### config.mk
export PLATFORM = asap7
export DESIGN_NAME = signed_down_reload_counter
export DESIGN_NICKNAME = d
export VERILOG_FILES = /design/src/rtl/signed_down_reload_counter.sv
export SDC_FILE = /design/constraint.sdc
export NUM_CORES = 1
export LEC_CHECK = 0
export BUFFER_PORTS_ARGS = -buffer_cell BUFx2_ASAP7_75t_R
export CAP_MARGIN = 20
export CORE_UTILIZATION = 28
export CORNER = BC
export CTS_CLUSTER_DIAMETER = 5
export DETAILED_ROUTE_END_ITERATION = 7
export SYNTH_ARGS = -nofsm -noshare
export SYNTH_HDL_FRONTEND = slang
export SYNTH_SLANG_ARGS = --single-unit
### constraint.sdc
# times in ps, capacitances in fF
create_clock -name C -period 190 [get_ports C]
set_input_delay 47.5 -clock C [delete_from_list [all_inputs] [get_ports C]]
set_output_delay 47.5 -clock C [all_outputs]
set_load 10 [all_outputs]
### src/rtl/signed_down_reload_counter.sv
// Signed W-bit down counter with load, enable and wrap/saturate/one-shot/auto-reload
// terminal-count modes, gated by an IDLE/RUN/HALT FSM.
module signed_down_reload_counter #(
  parameter int W = 4
) (
  input  logic         C,
  input  logic         CLR,
  input  logic         EN,
  input  logic         LD,
  input  logic [W-1:0] D,
  input  logic [1:0]   MODE,
  output logic [W-1:0] Q,
  output logic         ZERO,
  output logic         TC,
  output logic         DONE,
  output logic         BUSY
);
  localparam logic signed [W-1:0] MIN = {1'b1, {(W-1){1'b0}}};
  localparam logic signed [W-1:0] MAX = {1'b0, {(W-1){1'b1}}};
  localparam logic signed [W-1:0] ONE = {{(W-1){1'b0}}, 1'b1};
  localparam logic signed [W-1:0] ZRO = '0;

  typedef enum logic [1:0] {IDLE, RUN, HALT} state_t;

  state_t              r_state;
  logic signed [W-1:0] r_q, r_rld;
  logic                r_tc, r_done, r_busy;

  logic signed [W-1:0] w_dec, w_wrap;
  logic                w_at_min;

  assign w_dec    = r_q - ONE;
  assign w_at_min = (r_q == MIN);
  assign w_wrap   = w_at_min ? MAX : w_dec;

  always_ff @(posedge C or posedge CLR) begin
    if (CLR) begin
      r_state <= IDLE;
      r_q     <= '0;
      r_rld   <= '0;
      r_tc    <= 1'b0;
      r_done  <= 1'b0;
      r_busy  <= 1'b0;
    end else begin
      // TC is a single-cycle pulse; only a wrap or reload below re-raises it
      r_tc <= 1'b0;
      if (LD) begin
        r_q     <= $signed(D);
        r_rld   <= $signed(D);
        r_state <= RUN;
        r_done  <= 1'b0;
        r_busy  <= 1'b1;
      end else if (r_state == RUN && EN) begin
        unique case (MODE)
          2'b00: begin
            r_q  <= w_wrap;
            r_tc <= w_at_min;
          end
          2'b01: begin
            if (w_at_min) begin
              r_state <= HALT;
              r_done  <= 1'b1;
              r_busy  <= 1'b0;
            end else begin
              r_q <= w_dec;
            end
          end
          2'b10: begin
            if (r_q > ONE) begin
              r_q <= w_dec;
            end else begin
              // Q==1 lands on zero as it halts; Q<=0 just halts in place
              if (r_q == ONE) r_q <= '0;
              r_state <= HALT;
              r_done  <= 1'b1;
              r_busy  <= 1'b0;
            end
          end
          default: begin
            if (r_q == ZRO) begin
              r_q  <= r_rld;
              r_tc <= 1'b1;
            end else begin
              r_q  <= w_wrap;
              r_tc <= w_at_min;
            end
          end
        endcase
      end
    end
  end

  assign Q    = r_q;
  assign ZERO = (r_q == ZRO);
  assign TC   = r_tc;
  assign DONE = r_done;
  assign BUSY = r_busy;
endmodule

==> metrics.csv <==
metric,value,unit
arrival,140,ps
vias,928,
async_reset_ff_share,100,%
cts_sinks,11,
fin_skew,1.54,ps
final_max_slew_viol_count,0,
wl_per_cell,1.50,µm
routed-wl-m3,126,µm
die_height,8.39,µm
yosysWarnings,1,
drt-vias-per-instance,5.33,
synth_area,11.4,µm²
tightest_slew,68.7,ps
cts_tree,done,
regToRegStartpoint,Q[0],
hold_depth,3,
ys.flop_type,DFFASRHQNx1,
netlist_instances,83,
hold_buffers,0,
seq_area_frac_synth,36.5,%
grt_pass1_wl,413,µm
first_global_vias,904,
peakVddDrop,0.00371,V
cp-startpoint,Q[2],
setup_viol,0,
drc,0,
grt_max_degree,12,
cp-end-kind,output port,
rows,23,
max_freq,5.34,GHz
wl_m2,100,µm
dieArea,70.4,µm²
critPathKind,reg2out,
drive_above_1_share,45.3,%
nets,139,
rsz0062_at_grt,true,
clk_latency,30,ps
tns,0,ps
dr_wl_m4,23,µm
die_w,8.39,µm
dp.cells,158,
hold_violations,0,
clock-root-buffer,BUFx2,
min-delay-path-class,in2reg,
syn2layout_area_growth,39.3,%
r2r_setup_slack,3,ps
wl,261,µm
ant_nets,0,
cts_buffers,3,
synth_cell_types,29,
path_clk_slew,16,ps
grt_usage,4.95,%
layout.cells.non_filler,174,
antenna_cells,0,
leakage,0.00805,µW
power_density,19300,mW/mm²
fillers,222,
initial_core_util,29.1,%
core,39.2,µm²
crit_fanout,5,
drv_cap,0,
cts_max_path_buffers,2,
post-route-period-util,98.5,%
drt_first_iter_violations,13,
io_buffers,17,
worst-endpoint-required,143,ps
dr.pass1.iters,2,
place_congestion,0.475,
endpoint,ZERO,
slew_headroom,78.5,%
regToRegEndpoint,Q[3],
postSynthAreaPerCell,0.138,µm²
status,"complete, no violations",
min_period,187,ps
io_pins,18,
ys_ff_latch,11,
rr_worst_depth,6,
grt_overflow,0,
cp-start-kind,flip-flop,
htreeDepth,1,
hpwl,197,µm
[stage by stage]
stage | hold slack, ps | utilization (%) | worst slack, ps | total power (µW) | area (µm²)
after floorplan | 44.4 | - | 4.48 | 205 | 11.9
after global placement | 45.9 | 36.9 | 8.60 | 225 | 14.5
after detailed placement | 46.2 | 36.9 | 7.46 | 226 | 14.5
after CTS | 29.5 | 40.3 | 2.62 | 306 | 15.8
after global routing | 29.3 | 40.6 | -1.69 | 317 | 15.9
final | 30.1 | 40.6 | 2.82 | 308 | 15.9
[Yosys cell counts (2+ instances only)]
cell / number / area share, %
AO221x1: 3 / 3.8
AND4x1: 5 / 4.5
NAND2x1: 10 / 7.7
OR3x1: 3 / 2.3
OR2x2: 3 / 2.3
DFFASRHQNx1: 11 / 36
BUFx6f: 3 / 3.8
OAI21x1: 2 / 2.0
AND3x1: 3 / 2.3
NOR2x1: 3 / 2.3
INVx1: 11 / 4.2
AO21x1: 2 / 1.5
OA211x2: 2 / 2.0
OA21x2: 4 / 3.6
BUFx2: 2 / 1.3
AOI21x1: 3 / 3.1
[where the power goes]
part / switching [µW] / internal, µW / total, µW
sequential: 7.05 / 80.9 / 88.0
clock: 30.5 / 27.9 / 58.5
combinational: 87.3 / 74.0 / 161
total: 125 / 183 / 308
[logic make-up (layout without fill, tap and decap cells)]
group,count (synthesis),count (layout),share of synthesized area (%)
other,1,11,0.383
buffers and inverters,18,53,10.6
AOI/OAI and AO/OA,21,21,23.6
xor gates and xnor gates,1,1,1.40
DFF,11,11,36.5
and+or+nand+nor,31,31,27.6
[worst min path at each step]
stage,startpoint,end,slack [ps]
floorplan,r_state[1],r_state[1],44
global route,D[1],Q[1],29
detailed placement,r_rld[1],r_rld[1],46
CTS,D[1],Q[1],29
finish,D[1],Q[1],30
global placement,r_state[1],r_state[1],46
[timing repair]
action	4_1_cts	5_1_grt
gates cloned	0	0
setup endpoints to repair	1	4
resized for setup	4	1
pin swaps	1	4
setup buffers	11	1
[state kept, by name, summed over array words and instances, names as in the netlist]
register	count
Q	4
TC	1
r_rld	4
r_state	2
[layer usage]
metal	vias up	part of all wire, %	GRT usage, %
M4	12	8.8	1.86
M7	-	0	0
M3	63	48	9.46
M6	0	0	0
M1	365	-	-
M2	488	38	10.7
M5	0	4.2	2.33
[cells in the final DEF (no fill, tap or decap), types with 2 or more instances in the layout]
cell / n
AND3x1: 3
AND4x1: 4
AND4x2: 2
AO21x1: 2
AO221x1: 3
AOI21x1: 3
BUFx2: 19
BUFx3: 21
DFFASRHQNx1: 11
INVx1: 11
NAND2x1: 10
NOR2x1: 3
OA211x2: 2
OA21x2: 4
OAI21x1: 2
OR2x2: 3
OR3x1: 3
TIEHIx1: 11
[worst max-delay path: stages, from the launching register on]
cell and delay [ps]:
DFFASRHQNx1 45, BUFx3 19, AND4x2 28, BUFx6f 17
[layout make-up]
class                           count  area [µm²]  share of cell area [%]
Inverter                           12       0.539                    3.39
Tie cell                           11       0.481                    3.02
Clock buffer                        4       0.292                    1.83
Tap cell                           46        1.34                    8.42
Sequential cell                    11        4.17                    26.2
Timing Repair Buffer               37        3.08                    19.3
Multi-Input combinational cell     53        6.02                    37.8
Power figures use the tool's default switching activity.
